==> src/rtl/obi_dp_ram_bridge_pkg.sv <==
// Shared types for the OBI data-port to single-port RAM bridge.
`timescale 1ns/1ps
package obi_dp_ram_bridge_pkg;

    localparam int unsigned OBI_DW = 32;
    localparam int unsigned CNT_W  = 2;

    typedef enum logic [1:0] {
        IDLE,
        STALL,
        GRANT
    } gnt_state_e;

    typedef struct packed {
        logic [OBI_DW-1:0] rdata;
        logic              err;
        logic [CNT_W-1:0]  cnt;
    } resp_entry_t;

endpackage

==> src/rtl/obi_resp_fifo.sv <==
// In-order response queue; the head counts down its delay and pops when it reaches zero.
// An entry pushed into an empty queue is the head in its push cycle, so zero delay bypasses storage.
`timescale 1ns/1ps
module obi_resp_fifo
    import obi_dp_ram_bridge_pkg::*;
#(
    parameter int unsigned DEPTH = 2
) (
    input  logic              clk_i,
    input  logic              rst_ni,
    input  logic              push,
    input  resp_entry_t       push_entry,
    output logic              pop,
    output logic [OBI_DW-1:0] pop_rdata,
    output logic              pop_err
);

    localparam int unsigned PTR_W = (DEPTH > 1) ? $clog2(DEPTH) : 1;
    localparam int unsigned OCC_W = $clog2(DEPTH + 1);

    resp_entry_t        mem_q [DEPTH];
    logic [PTR_W-1:0]   rd_ptr_q;
    logic [PTR_W-1:0]   wr_ptr_q;
    logic [OCC_W-1:0]   occ_q;

    logic               empty_c;
    logic               store_c;
    logic               take_c;
    resp_entry_t        head_c;
    resp_entry_t        dec_entry_c;

    function automatic logic [PTR_W-1:0] ptr_inc(input logic [PTR_W-1:0] p);
        return (p == PTR_W'(DEPTH - 1)) ? '0 : p + PTR_W'(1);
    endfunction

    always_comb begin
        empty_c         = (occ_q == '0);
        head_c          = empty_c ? push_entry : mem_q[rd_ptr_q];
        pop             = (!empty_c || push) && (head_c.cnt == '0);
        dec_entry_c     = push_entry;
        dec_entry_c.cnt = push_entry.cnt - CNT_W'(1);
        // a bypassing entry is stored only if it still has delay left
        store_c         = empty_c ? (push && !pop) : push;
        take_c          = !empty_c && pop;
    end

    assign pop_rdata = head_c.rdata;
    assign pop_err   = head_c.err;

    always_ff @(posedge clk_i or negedge rst_ni) begin
        if (!rst_ni) begin
            rd_ptr_q <= '0;
            wr_ptr_q <= '0;
            occ_q    <= '0;
        end else begin
            if (!empty_c && (head_c.cnt != '0)) begin
                mem_q[rd_ptr_q].cnt <= head_c.cnt - CNT_W'(1);
            end
            if (store_c) begin
                mem_q[wr_ptr_q] <= empty_c ? dec_entry_c : push_entry;
                wr_ptr_q        <= ptr_inc(wr_ptr_q);
            end
            if (take_c) begin
                rd_ptr_q <= ptr_inc(rd_ptr_q);
            end
            unique case ({store_c, take_c})
                2'b10:   occ_q <= occ_q + OCC_W'(1);
                2'b01:   occ_q <= occ_q - OCC_W'(1);
                default: occ_q <= occ_q;
            endcase
        end
    end

endmodule

==> src/rtl/obi_dp_ram_bridge.sv <==
// OBI data-port slave driving a synchronous RAM, with programmable grant stall
// and response delay for exercising core-side handshake timing.
`timescale 1ns/1ps
module obi_dp_ram_bridge
    import obi_dp_ram_bridge_pkg::*;
#(
    parameter int unsigned ADDR_WIDTH = 22,
    parameter int unsigned DEPTH      = 2
) (
    input  logic                  clk_i,
    input  logic                  rst_ni,
    input  logic                  obi_req_i,
    output logic                  obi_gnt_o,
    input  logic [31:0]           obi_addr_i,
    input  logic                  obi_we_i,
    input  logic [3:0]            obi_be_i,
    input  logic [OBI_DW-1:0]     obi_wdata_i,
    output logic                  obi_rvalid_o,
    output logic [OBI_DW-1:0]     obi_rdata_o,
    output logic                  obi_err_o,
    input  logic [1:0]            gnt_stall_i,
    input  logic [1:0]            rvalid_dly_i,
    output logic                  ram_en_o,
    output logic                  ram_we_o,
    output logic [ADDR_WIDTH-1:0] ram_addr_o,
    output logic [OBI_DW-1:0]     ram_wdata_o,
    output logic [3:0]            ram_be_o,
    input  logic [OBI_DW-1:0]     ram_rdata_i
);

    localparam int unsigned OUT_W = $clog2(DEPTH + 1);

    gnt_state_e         state_q, state_d;
    logic [1:0]         stall_q, stall_d;
    logic [OUT_W-1:0]   out_q;
    logic               gnt_c;
    logic               slot_free_c;
    logic               in_range_c;
    logic               access_c;

    logic               pend_q;
    logic               pend_rd_q;
    logic               pend_err_q;
    logic [CNT_W-1:0]   pend_cnt_q;

    resp_entry_t        push_entry_c;
    logic               rvalid_c;
    logic [OBI_DW-1:0]  head_rdata_c;
    logic               head_err_c;

    assign slot_free_c = (out_q < OUT_W'(DEPTH));
    assign in_range_c  = ((obi_addr_i >> ADDR_WIDTH) == '0);

    // stall_q holds the stall cycles still to come after the current one
    always_comb begin
        state_d = state_q;
        stall_d = stall_q;
        gnt_c   = 1'b0;
        unique case (state_q)
            IDLE: begin
                if (obi_req_i) begin
                    if (gnt_stall_i == 2'd0) begin
                        gnt_c = slot_free_c;
                    end else begin
                        stall_d = gnt_stall_i - 2'd1;
                        state_d = (gnt_stall_i == 2'd1) ? GRANT : STALL;
                    end
                end
            end
            STALL: begin
                if (!obi_req_i) begin
                    state_d = IDLE;
                end else begin
                    stall_d = stall_q - 2'd1;
                    if (stall_q == 2'd1) begin
                        state_d = GRANT;
                    end
                end
            end
            GRANT: begin
                if (!obi_req_i) begin
                    state_d = IDLE;
                end else if (slot_free_c) begin
                    gnt_c   = 1'b1;
                    state_d = IDLE;
                end
            end
            default: state_d = IDLE;
        endcase
    end

    // address-phase outputs are combinational; held low throughout reset
    assign obi_gnt_o   = rst_ni && gnt_c;
    assign access_c    = obi_req_i && obi_gnt_o;
    assign ram_en_o    = access_c && in_range_c;
    assign ram_we_o    = rst_ni && obi_we_i;
    assign ram_addr_o  = rst_ni ? obi_addr_i[ADDR_WIDTH-1:0] : '0;
    assign ram_wdata_o = rst_ni ? obi_wdata_i : '0;
    assign ram_be_o    = rst_ni ? obi_be_i : '0;

    always_ff @(posedge clk_i or negedge rst_ni) begin
        if (!rst_ni) begin
            state_q    <= IDLE;
            stall_q    <= '0;
            out_q      <= '0;
            pend_q     <= 1'b0;
            pend_rd_q  <= 1'b0;
            pend_err_q <= 1'b0;
            pend_cnt_q <= '0;
        end else begin
            state_q    <= state_d;
            stall_q    <= stall_d;
            pend_q     <= access_c;
            pend_rd_q  <= access_c && in_range_c && !obi_we_i;
            pend_err_q <= access_c && !in_range_c;
            pend_cnt_q <= rvalid_dly_i;
            unique case ({access_c, rvalid_c})
                2'b10:   out_q <= out_q + OUT_W'(1);
                2'b01:   out_q <= out_q - OUT_W'(1);
                default: out_q <= out_q;
            endcase
        end
    end

    // RAM data arrives the cycle after the access, so the entry is built then
    always_comb begin
        push_entry_c.rdata = pend_rd_q ? ram_rdata_i : '0;
        push_entry_c.err   = pend_err_q;
        push_entry_c.cnt   = pend_cnt_q;
    end

    obi_resp_fifo #(
        .DEPTH (DEPTH)
    ) u_resp_fifo (
        .clk_i      (clk_i),
        .rst_ni     (rst_ni),
        .push       (pend_q),
        .push_entry (push_entry_c),
        .pop        (rvalid_c),
        .pop_rdata  (head_rdata_c),
        .pop_err    (head_err_c)
    );

    assign obi_rvalid_o = rvalid_c;
    assign obi_rdata_o  = rvalid_c ? head_rdata_c : '0;
    assign obi_err_o    = rvalid_c && head_err_c;

endmodule

==> config.mk <==
export PLATFORM = asap7
export DESIGN_NAME = obi_dp_ram_bridge
export DESIGN_NICKNAME = d
export VERILOG_FILES = /design/src/rtl/obi_dp_ram_bridge_pkg.sv /design/src/rtl/obi_resp_fifo.sv /design/src/rtl/obi_dp_ram_bridge.sv
export SDC_FILE = /design/constraint.sdc
export NUM_CORES = 1
export LEC_CHECK = 0
export BUFFER_PORTS_ARGS = -buffer_cell BUFx2_ASAP7_75t_R
export CORE_ASPECT_RATIO = 1.5
export CORE_UTILIZATION = 55
export CORNER = WC
export DETAILED_ROUTE_END_ITERATION = 7
export PLACE_DENSITY = 0.87
export SLEW_MARGIN = 20
export SYNTH_ARGS = -nofsm -noshare
export SYNTH_HDL_FRONTEND = slang
export SYNTH_SLANG_ARGS = --single-unit
==> constraint.sdc <==
# times in ps, capacitances in fF
create_clock -name clk_i -period 1540 [get_ports clk_i]
set_clock_uncertainty 10 [all_clocks]
set_input_delay 462 -clock clk_i [delete_from_list [all_inputs] [get_ports clk_i]]
set_output_delay 462 -clock clk_i [all_outputs]
set_load 2 [all_outputs]
* Word level (Yosys, flattened, before mapping) *
Memories as Yosys holds them, arrays and structs flattened.
Index checks and enable logic that the tools add are counted.

cells by class
  magnitude comparators = 1
  equality and inequality tests = 13
  add/sub/neg operators = 10
  mux-type cells = 33
  reductions and logical operators = 29

operators by type and width
  cell                 number
  $mux 32              3
  $mux 35              1
  $logic_not 32->1     1
  $mux 2               11
  $mux 22              1
  $logic_and 1x1->1    13
  $pmux 2 s2           3
  $sub 2x1->2 const B  6
  $mux 1               11
  $eq 2x1->1 const B   5
  $logic_not 2->1      4
  $reduce_and 4->1     2
  $reduce_bool 2->1    4
  $eq 2x2->1 const B   3
  $ne 2x2->1 const B   3
  $ne 3x3->1 const B   2
  $pmux 2 s3           1
  $add 2x1->2 const B  2
  $logic_not 1->1      4
  $mux 4               1
  $add 1x1->1 const B  2
  $lt 2x2->1 const B   1
  $pmux 1 s2           1
  $logic_or 1x1->1     1

word-level totals
  memories = 1
  bits in registers = 15
  bits of input ports = 108
  RAM bits = 70

memory list
  memory             words  width  rd ports  clocked after Yosys merged registers in  wr ports  line                 source
  u_resp_fifo.mem_q  2      35     1         0                                        2         obi_resp_fifo.sv:21  resp_entry_t mem_q [DEPTH];

* Longest topological paths before layout *
Gate-level depths: netlist of the first run.

  depth after elaboration = 10
  depth in mapped cells = 8
  gate-level depth less buffers = 6

* Hierarchy *
Synthesis of the first run repeated with hierarchy kept, for this count alone.

unflattened totals
  cells, all modules = 631
  area total of the unflattened synthesis = 76.793 µm²

by module, submodules not included
  module             area each (µm²)  times used  cells an instance  sequential area each (µm²)
  obi_resp_fifo      55.958           1           432                21.928
  obi_dp_ram_bridge  20.835           1           199                4.170

* Worst setup path before layout of the first run *
No wires, ideal clock.

  path type = input port to output port
  start point = in rst_ni
  end point = out ram_wdata_o[14]
  path slack = 435.0 ps
  data arrival time = 633.0 ps
  path buffers = 3
  stages on the path = 4
  cell sequence = BUFx2 > BUFx2 > BUFx2 > AND2x2

between the ends
  longest elaborated chain between the ends = 1

RTL lines
  what                line                     source
  start: declaration  obi_dp_ram_bridge.sv:11  input logic rst_ni,
  $mux 32             obi_dp_ram_bridge.sv:98  assign ram_wdata_o = rst_ni ? obi_wdata_i : '0;
  end: declaration    obi_dp_ram_bridge.sv:26  output logic [OBI_DW-1:0] ram_wdata_o,

Every way passes these cells.

* Final worst setup path of the first run *
  start point = in rst_ni
  end point = out ram_be_o[2]

between the ends
  longest elaborated chain between the ends = 1

RTL lines
  what              line                     source
  $mux 4            obi_dp_ram_bridge.sv:99  assign ram_be_o = rst_ni ? obi_be_i : '0;
  end: declaration  obi_dp_ram_bridge.sv:27  output logic [3:0] ram_be_o,

Every way passes these cells.

==> results.md, run 1 <==
* CP max FO at 43
* Final wirelength at 1650 microns
* Area fraction of the dominant cell type after synthesis at 27.6%
* Wirelength per Cell at 1.79 microns
* Final Worst Setup Slack at 309 ps
* Final Hold Viols at 0
* Xor/xnor share of the synthesized area at 1.30%
* Relative slew slack at 28.2%
* Clk buf depth at 2
* Root buf cell: BUFx4
* Residual DRC at 0
* IO Port Bufs at 202
* Detail Placement HPWL at 1220 microns
* Fin Setup TNS at 0 ps
* Area contributors post-synth: DFFHQNx1, AND2x2, AO21x1, DFFASRHQNx1, OA211x2
* First-pass GRT wire length at 2700 microns
* Slew Viols, Final at 0
* Die X at 11.5 microns
* Slowest cell on crit path: BUFx2
* Fraction of the mapped netlist area in adder cells at 0%
* Delay of the slowest critical-path stage at 121 ps
* Vias in the first global route at 6,071
* Clk pwr share at 37.7%
* Row cnt at 52
* Cells along the critical path: BUFx3, BUFx2, AND2x2, BUFx2
* Largest net degree at the start of global routing at 67
* Synth warnings at 1
* GR M2 Demand/Resource at 19.8%
* Max Fclk at 813 MHz
* Gr usage total at 10.9%
* M4 Track Usage GR at 4.91%
* Vias at 5,892
* GRT M3 Usage at 23.5%
* WP data required at 1068 ps
* Die Ht at 16.2 microns
* Power Internal at 0.0771 mW
* Top cell type by total area after synthesis: DFFHQNx1
* Synth Area per Inst at 0.118 sq um
* Net Sw Power at 0.0256 mW
* Mapped cell area at 74.0 sq um
* Worst Tran Pin Value at 230 ps
* Final worst-path cycle share at 79.9%
* Setup bufs post-CTS at 0
* Fin cells at 920
* Hold Slack at 70.9 ps
* Initial DRC count at 121
* Final min period at 1231 ps
* Switching fraction of total power at 24.6%
* Clock sinks at 85
* Flops & latches, synth at 85
* Leak at 1360 nW
* Crit path launch type: primary input
* Clock latency on the worst-skew pair at 95 ps
* Comb pwr share at 13.9%
* Critical path class: primary input to primary output
* Number of setup violations in the final report at 0
* Worst-path clk slew at 40 ps
* Gpl congestion at 0.601
* Die footprint at 186 sq um
* Vias/cell at 6.40
* Unrepaired setup endpoints after global routing: no
* Antenna diodes at 0
* Compound-Gate Fraction of Synth Area at 20.9%
* Largest family of logic cells by synthesized area: simple AND/OR/NAND/NOR gates
* Resized cells post-CTS at 0
* TritonCTS buffer count at 9
* Register share of total power at 48.4%
* Most used routing layer: M3
* Placed Cells at 904
* Pre-CTS setup slack at 307 ps
* Drt pass-1 iters at 4
* Worst VDD drop at 0.656 mV
* Fraction of layout cells with a size suffix above 1 at 53.9%
* WP data arrival at 759 ps
* Synth cell types at 31
* I/O pin count at 203
* Post-Route Utilization at 69.1%
* DP Area at 88.9 sq um
* Post-synthesis sequential area ratio at 35.3%
* P&R area growth vs syn at 23.3%
* Post-synthesis simple-gate area fraction at 34.4%
* Max_cap viols at 0
* Outcome: completed
* Syn Inst Count at 625
* Crit. End Element: primary output
* Core footprint at 132 sq um
* Critical Path Most Common Cell: BUFx2
* Final Cell Area at 91.2 sq um
* ANT nets after route at 0
* Hold Crit Class: register to register
* Design Power at 0.104 mW
* Cell Pwr Density at 1140 nW/um^2
* GRT Residual Overflow at 0
* Initial Utilization at 56.1%
* CTS Hold Bufs at 0
* CTS tree: built
* Nets at 919
* H-tree levels at 3
## cells in the mapped netlist
library cell and n:
AOI21x1 4, NAND2x2 1, AOI211x1 1, XNOR2x2 6
AND3x1 10, OAI21x1 4, OA211x2 38, OR4x1 10
OA21x2 5, AND5x1 1, DFFASRHQNx1 15, TIEHIx1 1
AND2x2 153, NOR2x1 43, BUFx12f 1, DFFHQNx1 70
OAI22x1 1, AND4x1 3, OR3x1 4, OR2x6 1
AO21x1 104, INVx1 46, AO221x1 1, AND2x4 8
NAND2x1 44, BUFx2 39, BUFx4f 2, BUFx6f 2
INVx4 1, OR2x2 3, BUFx3 3
## worst max-delay path, delay by kind of cell
family / cells / cell delay (ps)
buf+inv: 3 / 231
simple gates: 1 / 57
## placed cells by master (no fill, tap or decap), types with 10 or more instances in the layout
master,synthesis,routed
INVx1,46,46
DFFASRHQNx1,15,15
AO21x1,104,104
NOR2x1,43,43
TIEHIx1,1,15
DFFHQNx1,70,70
BUFx2,39,206
AND3x1,10,10
AND2x2,153,153
NAND2x1,44,44
OA211x2,38,38
OR4x1,10,10
## path summary, 6_finish.rpt
path / startpoint / to / slack, ps / cells past startpoint
setup / recovery: rst_ni / ram_be_o[2] / 309 / 4
hold / removal: u_resp_fifo.mem_q[0][2]$_DFFE_PP_ / u_resp_fifo.mem_q[0][2]$_DFFE_PP_ / 71 / 1
setup reg to reg: u_resp_fifo.occ_q[0]$_DFFE_PN0P_ / out_q[1]$_DFFE_PN0P_ / 960 / 6
hold reg to reg: u_resp_fifo.mem_q[0][2]$_DFFE_PP_ / u_resp_fifo.mem_q[0][2]$_DFFE_PP_ / 71 / 1
max in group asynchronous: rst_ni / pend_err_q$_DFF_PN0_ / 1107 / 1
min in group asynchronous: rst_ni / state_q[1]$_DFFE_PN0P_ / 369 / 1
## layout make-up
cell class                 count  area, sq um
multi-input combinational    445         41.8
clock buffer                  12         1.87
timing repair buffer         208         15.2
tap                          104         3.03
sequential                    85         26.1
clock inverter                 4        0.408
inverter                      47         2.10
fill                         755         40.7
tie                           15        0.656
## logic make-up after synthesis
group / after synthesis
and+or+nand+nor: 281
buffers and inverters: 94
xor gates and xnor gates: 6
other: 1
AOI/OAI and AO/OA: 158
DFF: 85
## state kept, by name, indices dropped and copies added (netlist names)
| signal | cells |
|---|---|
| u_resp_fifo.mem_q | 70 |
| out_q | 2 |
| pend_cnt_q | 2 |
| stall_q | 2 |
| state_q | 2 |
| u_resp_fifo.occ_q | 2 |
| pend_err_q | 1 |
| pend_q | 1 |
| pend_rd_q | 1 |
| u_resp_fifo.rd_ptr_q | 1 |
| u_resp_fifo.wr_ptr_q | 1 |
## layer usage
| layer | vias up | wire [microns] | share of wire (%) |
|---|---|---|---|
| M3 | 398 | 841 | 51 |
| M6 | 0 | 0 | 0 |
| M7 | - | 0 | 0 |
| M4 | 118 | 184 | 11 |
| M1 | 2383 | - | - |
| M5 | 0 | 113 | 6.8 |
| M2 | 2993 | 513 | 31 |
## power by group through the flow
stage / Clock [mW] / Sequential [mW] / Combinational, mW
6_report: 0.0392 / 0.0504 / 0.0144
5_1_grt: 0.0408 / 0.0504 / 0.0150
4_1_cts: 0.0393 / 0.0503 / 0.0145
3_5_place_dp: 0 / 0.0523 / 0.0144
3_3_place_gp: 0 / 0.0523 / 0.0141
2_1_floorplan: 0 / 0.0520 / 0.00823
Power figures use the tool's default switching activity.
==> run 2, diff against run 1 <==
--- a/config.mk
+++ b/config.mk
@@ -7,10 +7,10 @@
 export LEC_CHECK = 0
 export BUFFER_PORTS_ARGS = -buffer_cell BUFx2_ASAP7_75t_R
 export CORE_ASPECT_RATIO = 1.5
-export CORE_UTILIZATION = 55
+export CORE_UTILIZATION = 47
 export CORNER = WC
 export DETAILED_ROUTE_END_ITERATION = 7
-export PLACE_DENSITY = 0.87
+export PLACE_DENSITY = 0.79
 export SLEW_MARGIN = 20
 export SYNTH_ARGS = -nofsm -noshare
 export SYNTH_HDL_FRONTEND = slang
==> constraint.sdc (replaced) <==
# times in ps, capacitances in fF
create_clock -name clk_i -period 1034 [get_ports clk_i]
set_clock_uncertainty 10 [all_clocks]
set_input_delay 310.2 -clock clk_i [delete_from_list [all_inputs] [get_ports clk_i]]
set_output_delay 310.2 -clock clk_i [all_outputs]
set_load 2 [all_outputs]
==> results.md, run 2 (synthesis results as in run 1) <==
* Most flops, register: u_resp_fifo.mem_q
* Fin Setup TNS at 0 ps (unchanged)
* Vias/cell at 6.36 (-0.64%)
* Final Hold Viols at 0 (unchanged)
* Initial DRC count at 166 (+37%)
* Critical path launch point: u_resp_fifo.rd_ptr_q$_DFFE_PN0P_
* Crit. End Element: primary output
* Worst VDD drop at 0.929 mV (+42%)
* CTS Hold Bufs at 0 (unchanged)
* I/O pin count at 203 (unchanged)
* Max_cap viols at 0 (unchanged)
* Worst Tran Pin Value at 280 ps (+50.5 ps)
* Largest net degree at the start of global routing at 69 (+3.0%)
* Final Cell Area at 91.8 sq um (+0.59%)
* Outcome: completed
* Setup bufs post-CTS at 0 (unchanged)
* P&R area growth vs syn at 24.1%
* Final worst-path cycle share at 92.1%
* Max FFs per register at 70 (unchanged)
* Hold Crit Class: register to register
* R2r setup slk at 467 ps (-493 ps)
* Setup crit end: obi_rdata_o[24]
* TritonCTS buffer count at 9 (unchanged)
* Number of setup violations in the final report at 0 (unchanged)
* Commonest cells after routing, fill and taps aside: BUFx2, AND2x2, AO21x1
* Clock sinks at 85 (unchanged)
* Die Ht at 17.4 microns (+7.2%)
* Fin cells at 930 (+1.1%)
* Critical path class: register to primary output
* Antenna diodes at 0 (unchanged)
* Worst r2r dst: u_resp_fifo.mem_q[1][0]$_DFFE_PP_
* Clk buf depth at 2 (unchanged)
* Most common cell after layout, fill and taps aside: BUFx2
* CTS tree: built
* Register Area at 26.1 sq um (unchanged)
* Placed Cells at 914 (+1.1%)
* WP data arrival at 632 ps (-127 ps)
* Vias at 5,918 (+0.44%)
* Max Fclk at 1050 MHz
* Hold Slack at 72.7 ps (+1.84 ps)
* WP data required at 714 ps (-354 ps)
* Residual DRC at 0 (unchanged)
* ANT nets after route at 0 (unchanged)
* Row cnt at 56 (+7.7%)
* Gr usage total at 10.0% (-0.85 points)
* GRT Residual Overflow at 0 (unchanged)
* Gpl congestion at 0.667 (+11%)
* Crit path launch type: register
* Initial Utilization at 47.9% (-8.1 points)
* Clock latency on the worst-skew pair at 94 ps (about the same)
* IO Port Bufs at 202 (unchanged)
* Worst-path clk slew at 40 ps (about the same)
* First-pass GRT wire length at 2800 microns (+3.5%)
* Slew Viols, Final at 0 (unchanged)
* Vias in the first global route at 6,158 (+1.4%)
* DP Area at 89.4 sq um (+0.49%)
* FILL cells at 836 (+11%)
* Cell Pwr Density at 1710 nW/um^2 (+50%)
* Resized cells post-CTS at 0 (unchanged)
* Final wirelength at 1740 microns (+5.5%)
* Worst-case reg-to-reg path depth at 6 (unchanged)
* FF-to-FF Start: u_resp_fifo.occ_q[1]$_DFFE_PN0P_
* Hold Path Depth at 1 (unchanged)
* Die footprint at 213 sq um (+14%)
* Leak at 1370 nW (+0.61%)
* CP max FO at 34 (-21%)
* Fraction of layout cells with a size suffix above 1 at 54.0% (+0.11 points)
* Final min period at 952 ps
* Wirelength per Cell at 1.87 microns (+4.3%)
* Root buf cell: BUFx4
* Area of the multi-input gates at 41.8 sq um (unchanged)
* H-tree levels at 3 (unchanged)
* Relative slew slack at 12.4% (-16 points)
* Unrepaired setup endpoints after global routing: no
* Drt pass-1 iters at 3 (-1)
* Die X at 12.2 microns (+6.7%)
* Core footprint at 154 sq um (+17%)
* Nets at 921 (+0.22%)
* Design Power at 0.157 mW (+50%)
* Detail Placement HPWL at 1300 microns (+6.2%)
run 2: changes by cell type in the layout (fill, tap and decap cells not counted):
cell and delta:
BUFx3 +1, BUFx2 -1, INVx3 +1, BUFx10 +1, INVx5 -1, BUFx5 +1
run 2: how the worst min path moves through the flow:
stage / from / end / slack (ps)
5_1_grt: u_resp_fifo.mem_q[0][2]$_DFFE_PP_ / u_resp_fifo.mem_q[0][2]$_DFFE_PP_ / 75
2_1_floorplan: u_resp_fifo.mem_q[0][2]$_DFFE_PP_ / u_resp_fifo.mem_q[0][2]$_DFFE_PP_ / 69
4_1_cts: u_resp_fifo.mem_q[0][2]$_DFFE_PP_ / u_resp_fifo.mem_q[0][2]$_DFFE_PP_ / 74
3_3_place_gp: u_resp_fifo.mem_q[0][2]$_DFFE_PP_ / u_resp_fifo.mem_q[0][2]$_DFFE_PP_ / 71
6_report: u_resp_fifo.mem_q[0][2]$_DFFE_PP_ / u_resp_fifo.mem_q[0][2]$_DFFE_PP_ / 73
3_5_place_dp: u_resp_fifo.mem_q[0][2]$_DFFE_PP_ / u_resp_fifo.mem_q[0][2]$_DFFE_PP_ / 74
run 2: through the flow:
stage | setup WS, ps | util [%]
final | 82.1 | 59.5
after global routing | 59.2 | 59.5
after CTS | 83.8 | 59.5
after detailed placement | 179 | 57.9
after global placement | 184 | 57.9
after floorplan | 233 | -
run 2: critical path: stages (launching register included):
cell and delay (ps):
DFFASRHQNx1 138, INVx1 62, AOI211x1 55, OR4x1 90
OR2x6 55, INVx4 51, AND2x2 46, BUFx2 31
run 2: metal layers:
metal | track usage, % | up-vias | routed length [microns]
M1 | - | 2387 | -
M2 | 18.8 | 3023 | 571
M3 | 20.7 | 435 | 844
M4 | 5.76 | 73 | 251
M5 | 3.74 | 0 | 74
M6 | 0 | 0 | 0
M7 | 0 | - | 0
run 2: power breakdown:
group / internal, mW / leakage [nW] / switching, mW
combinational: 0.0115 / 1080 / 0.00863
sequential: 0.0731 / 237 / 0.00153
clock: 0.0324 / 45.3 / 0.0279
run 2: layout make-up:
class | instances | share of cell area [%]
multi-input combinational | 445 | 45.6
clock inverter | 4 | 0.413
tap | 112 | 3.56
clock buffer | 12 | 2.18
tie | 15 | 0.715
timing repair buffer | 210 | 16.8
sequential | 85 | 28.4
inverter | 47 | 2.29
==> run 3, diff against run 2 <==
--- a/config.mk
+++ b/config.mk
@@ -6,11 +6,13 @@
 export NUM_CORES = 1
 export LEC_CHECK = 0
 export BUFFER_PORTS_ARGS = -buffer_cell BUFx2_ASAP7_75t_R
+export CELL_PAD_IN_SITES_DETAIL_PLACEMENT = 0
+export CELL_PAD_IN_SITES_GLOBAL_PLACEMENT = 1
 export CORE_ASPECT_RATIO = 1.5
-export CORE_UTILIZATION = 47
+export CORE_UTILIZATION = 35
 export CORNER = WC
 export DETAILED_ROUTE_END_ITERATION = 7
-export PLACE_DENSITY = 0.79
+export PLACE_DENSITY_LB_ADDON = 0.1
 export SLEW_MARGIN = 20
 export SYNTH_ARGS = -nofsm -noshare
 export SYNTH_HDL_FRONTEND = slang
==> results.md, run 3 (synthesis results as in run 1) <==
* Detail Placement HPWL at 1310 microns (+1.0%)
* Final min period at 984 ps (+32.4 ps)
* Crit path launch type: register
* Die X at 13.9 microns (+13%)
* Most flops, register: u_resp_fifo.mem_q
* Resized cells post-CTS at 0 (unchanged)
* Fin Setup TNS at 0 ps (unchanged)
* I/O pin count at 203 (unchanged)
* Root buf cell: BUFx4
* CTS Hold Bufs at 0 (unchanged)
* FILL cells at 1,166 (+39%)
* Area of the multi-input gates at 41.8 sq um (unchanged)
* Switching fraction of total power at 24.9% (+0.58 points)
* Max_cap viols at 0 (unchanged)
* Most used routing layer: M3
* Gpl congestion at 0.564 (-15%)
* Delay of the slowest critical-path stage at 136 ps (-2 ps)
* Slew Viols, Final at 0 (unchanged)
* Worst VDD drop at 0.707 mV (-24%)
* TritonCTS buffer count at 9 (unchanged)
* Cells along the critical path: NAND2x2, OA211x2, OR4x1, OR2x6, INVx4, OA21x2, BUFx2
* GRT Residual Overflow at 0 (unchanged)
* P&R area growth vs syn at 24.7%
* CP max FO at 34 (unchanged)
* Nets at 921 (unchanged)
* Max Fclk at 1020 MHz (-3.3%)
* Net Sw Power at 0.0385 mW (+1.2%)
* Clk pwr share at 38.1% (-0.5 points)
* Final worst-path cycle share at 95.2% (+3.1 points)
* Die Ht at 19.8 microns (+14%)
* IO Port Bufs at 202 (unchanged)
* Commonest cells after routing, fill and taps aside: BUFx2, AND2x2, AO21x1
* Relative slew slack at 26.1% (+14 points)
* Gr usage total at 7.99% (-2.0 points)
* Vias at 5,841 (-1.3%)
* Residual DRC at 0 (unchanged)
* Hold Crit Class: register to register
* Outcome: completed
* Initial DRC count at 87 (-48%)
* Largest net degree at the start of global routing at 66 (-4.3%)
* Design Power at 0.155 mW (-1.2%)
* Drt pass-1 iters at 3 (unchanged)
* CTS tree: built
* Final wirelength at 1790 microns (+3.0%)
* WP data arrival at 664 ps (+32 ps)
* GR M2 Demand/Resource at 15.3% (-3.6 points)
* Clock sinks at 85 (unchanged)
* Antenna diodes at 0 (unchanged)
* Worst-path clk slew at 40 ps (about the same)
* Vias/cell at 6.16 (-3.2%)
* Critical path class: register to primary output
* Placed Cells at 932 (+2.0%)
* Unrepaired setup endpoints after global routing: no
* Final Hold Viols at 0 (unchanged)
* Max FFs per register at 70 (unchanged)
* Core footprint at 208 sq um (+34%)
* GRT M3 Usage at 16.9% (-3.8 points)
* Fin cells at 948 (+1.9%)
* Vias in the first global route at 5,904 (-4.1%)
* WP data required at 714 ps (about the same)
* First-pass GRT wire length at 2800 microns (about the same)
* Setup bufs post-CTS at 0 (unchanged)
* H-tree levels at 3 (unchanged)
* Cell Pwr Density at 1680 nW/um^2 (-1.7%)
* Register share of total power at 48.4% (+0.5 points)
* R2r setup slk at 468 ps (about the same)
* Wirelength per Cell at 1.89 microns (+1.0%)
* Crit. End Element: primary output
* Most common cell after layout, fill and taps aside: BUFx2
* Number of setup violations in the final report at 0 (unchanged)
* Clk buf depth at 2 (unchanged)
* ANT nets after route at 0 (unchanged)
* M4 Track Usage GR at 2.66% (-3.1 points)
* Initial Utilization at 35.6% (-12 points)
* Comb pwr share at 13.5% (about the same)
* Die footprint at 275 sq um (+29%)
* Register Area at 26.1 sq um (unchanged)
* Leak at 1370 nW (+0.18%)
* Power Internal at 0.115 mW (-2.0%)
* Fraction of layout cells with a size suffix above 1 at 54.0% (unchanged)
* Row cnt at 65 (+16%)
* Worst Tran Pin Value at 236 ps (-44.0 ps)
* Slowest cell on crit path: DFFASRHQNx1
* Clock latency on the worst-skew pair at 97 ps (+3 ps)
-- run 3: stage by stage --
step | utilization, % | instance area [sq um] | hold WS (ps) | setup WS [ps]
final | 44.4 | 92.2 | 71.3 | 49.7
after global routing | 44.4 | 92.2 | 75.5 | 13.4
after CTS | 44.4 | 92.2 | 72.0 | 43.4
after detailed placement | 43.4 | 90.0 | 72.4 | 156
after global placement | 43.4 | 90.0 | 71.2 | 155
after floorplan | - | 74.6 | 69.0 | 233
-- run 3: critical path, delay by kind of cell, from the launching register on --
family	cells	cell delay (ps)
AO/OA/AOI/OAI	2	134
buffers and inverters	2	82
flip-flops	1	136
AND/OR/NAND/NOR	3	206
-- run 3: path summary, 6_finish.rpt --
check	startpoint	end	cells past startpoint
hold / removal	u_resp_fifo.mem_q[0][2]$_DFFE_PP_	u_resp_fifo.mem_q[0][2]$_DFFE_PP_	1
setup / recovery	u_resp_fifo.occ_q[1]$_DFFE_PN0P_	obi_err_o	7
min in group asynchronous	rst_ni	stall_q[1]$_DFFE_PN0P_	2
max in group asynchronous	rst_ni	pend_err_q$_DFF_PN0_	2
hold reg to reg	u_resp_fifo.mem_q[0][2]$_DFFE_PP_	u_resp_fifo.mem_q[0][2]$_DFFE_PP_	1
setup reg to reg	u_resp_fifo.occ_q[1]$_DFFE_PN0P_	u_resp_fifo.mem_q[0][5]$_DFFE_PP_	6
-- run 3: power by group through the flow --
stage,sequential (mW),clock (mW),combinational [mW]
6_report,0.0748,0.0589,0.0209
5_1_grt,0.0749,0.0624,0.0219
4_1_cts,0.0748,0.0600,0.0210
3_5_place_dp,0.0778,0,0.0210
3_3_place_gp,0.0778,0,0.0208
2_1_floorplan,0.0774,0,0.0118
-- run 3: layout make-up --
| type | count | share of cell area [%] |
|---|---|---|
| timing repair buffer | 210 | 16.8 |
| tap | 130 | 4.11 |
| multi-input combinational | 445 | 45.3 |
| clock inverter | 4 | 0.443 |
| tie | 15 | 0.711 |
| clock buffer | 12 | 2.02 |
| sequential | 85 | 28.3 |
| inverter | 47 | 2.28 |
-- run 3: routing by layer --
layer,wire length (microns),part of all wire [%]
M4,125,7.0
M5,159,8.9
M7,0,0
M6,0,0
M3,871,49
M2,635,35
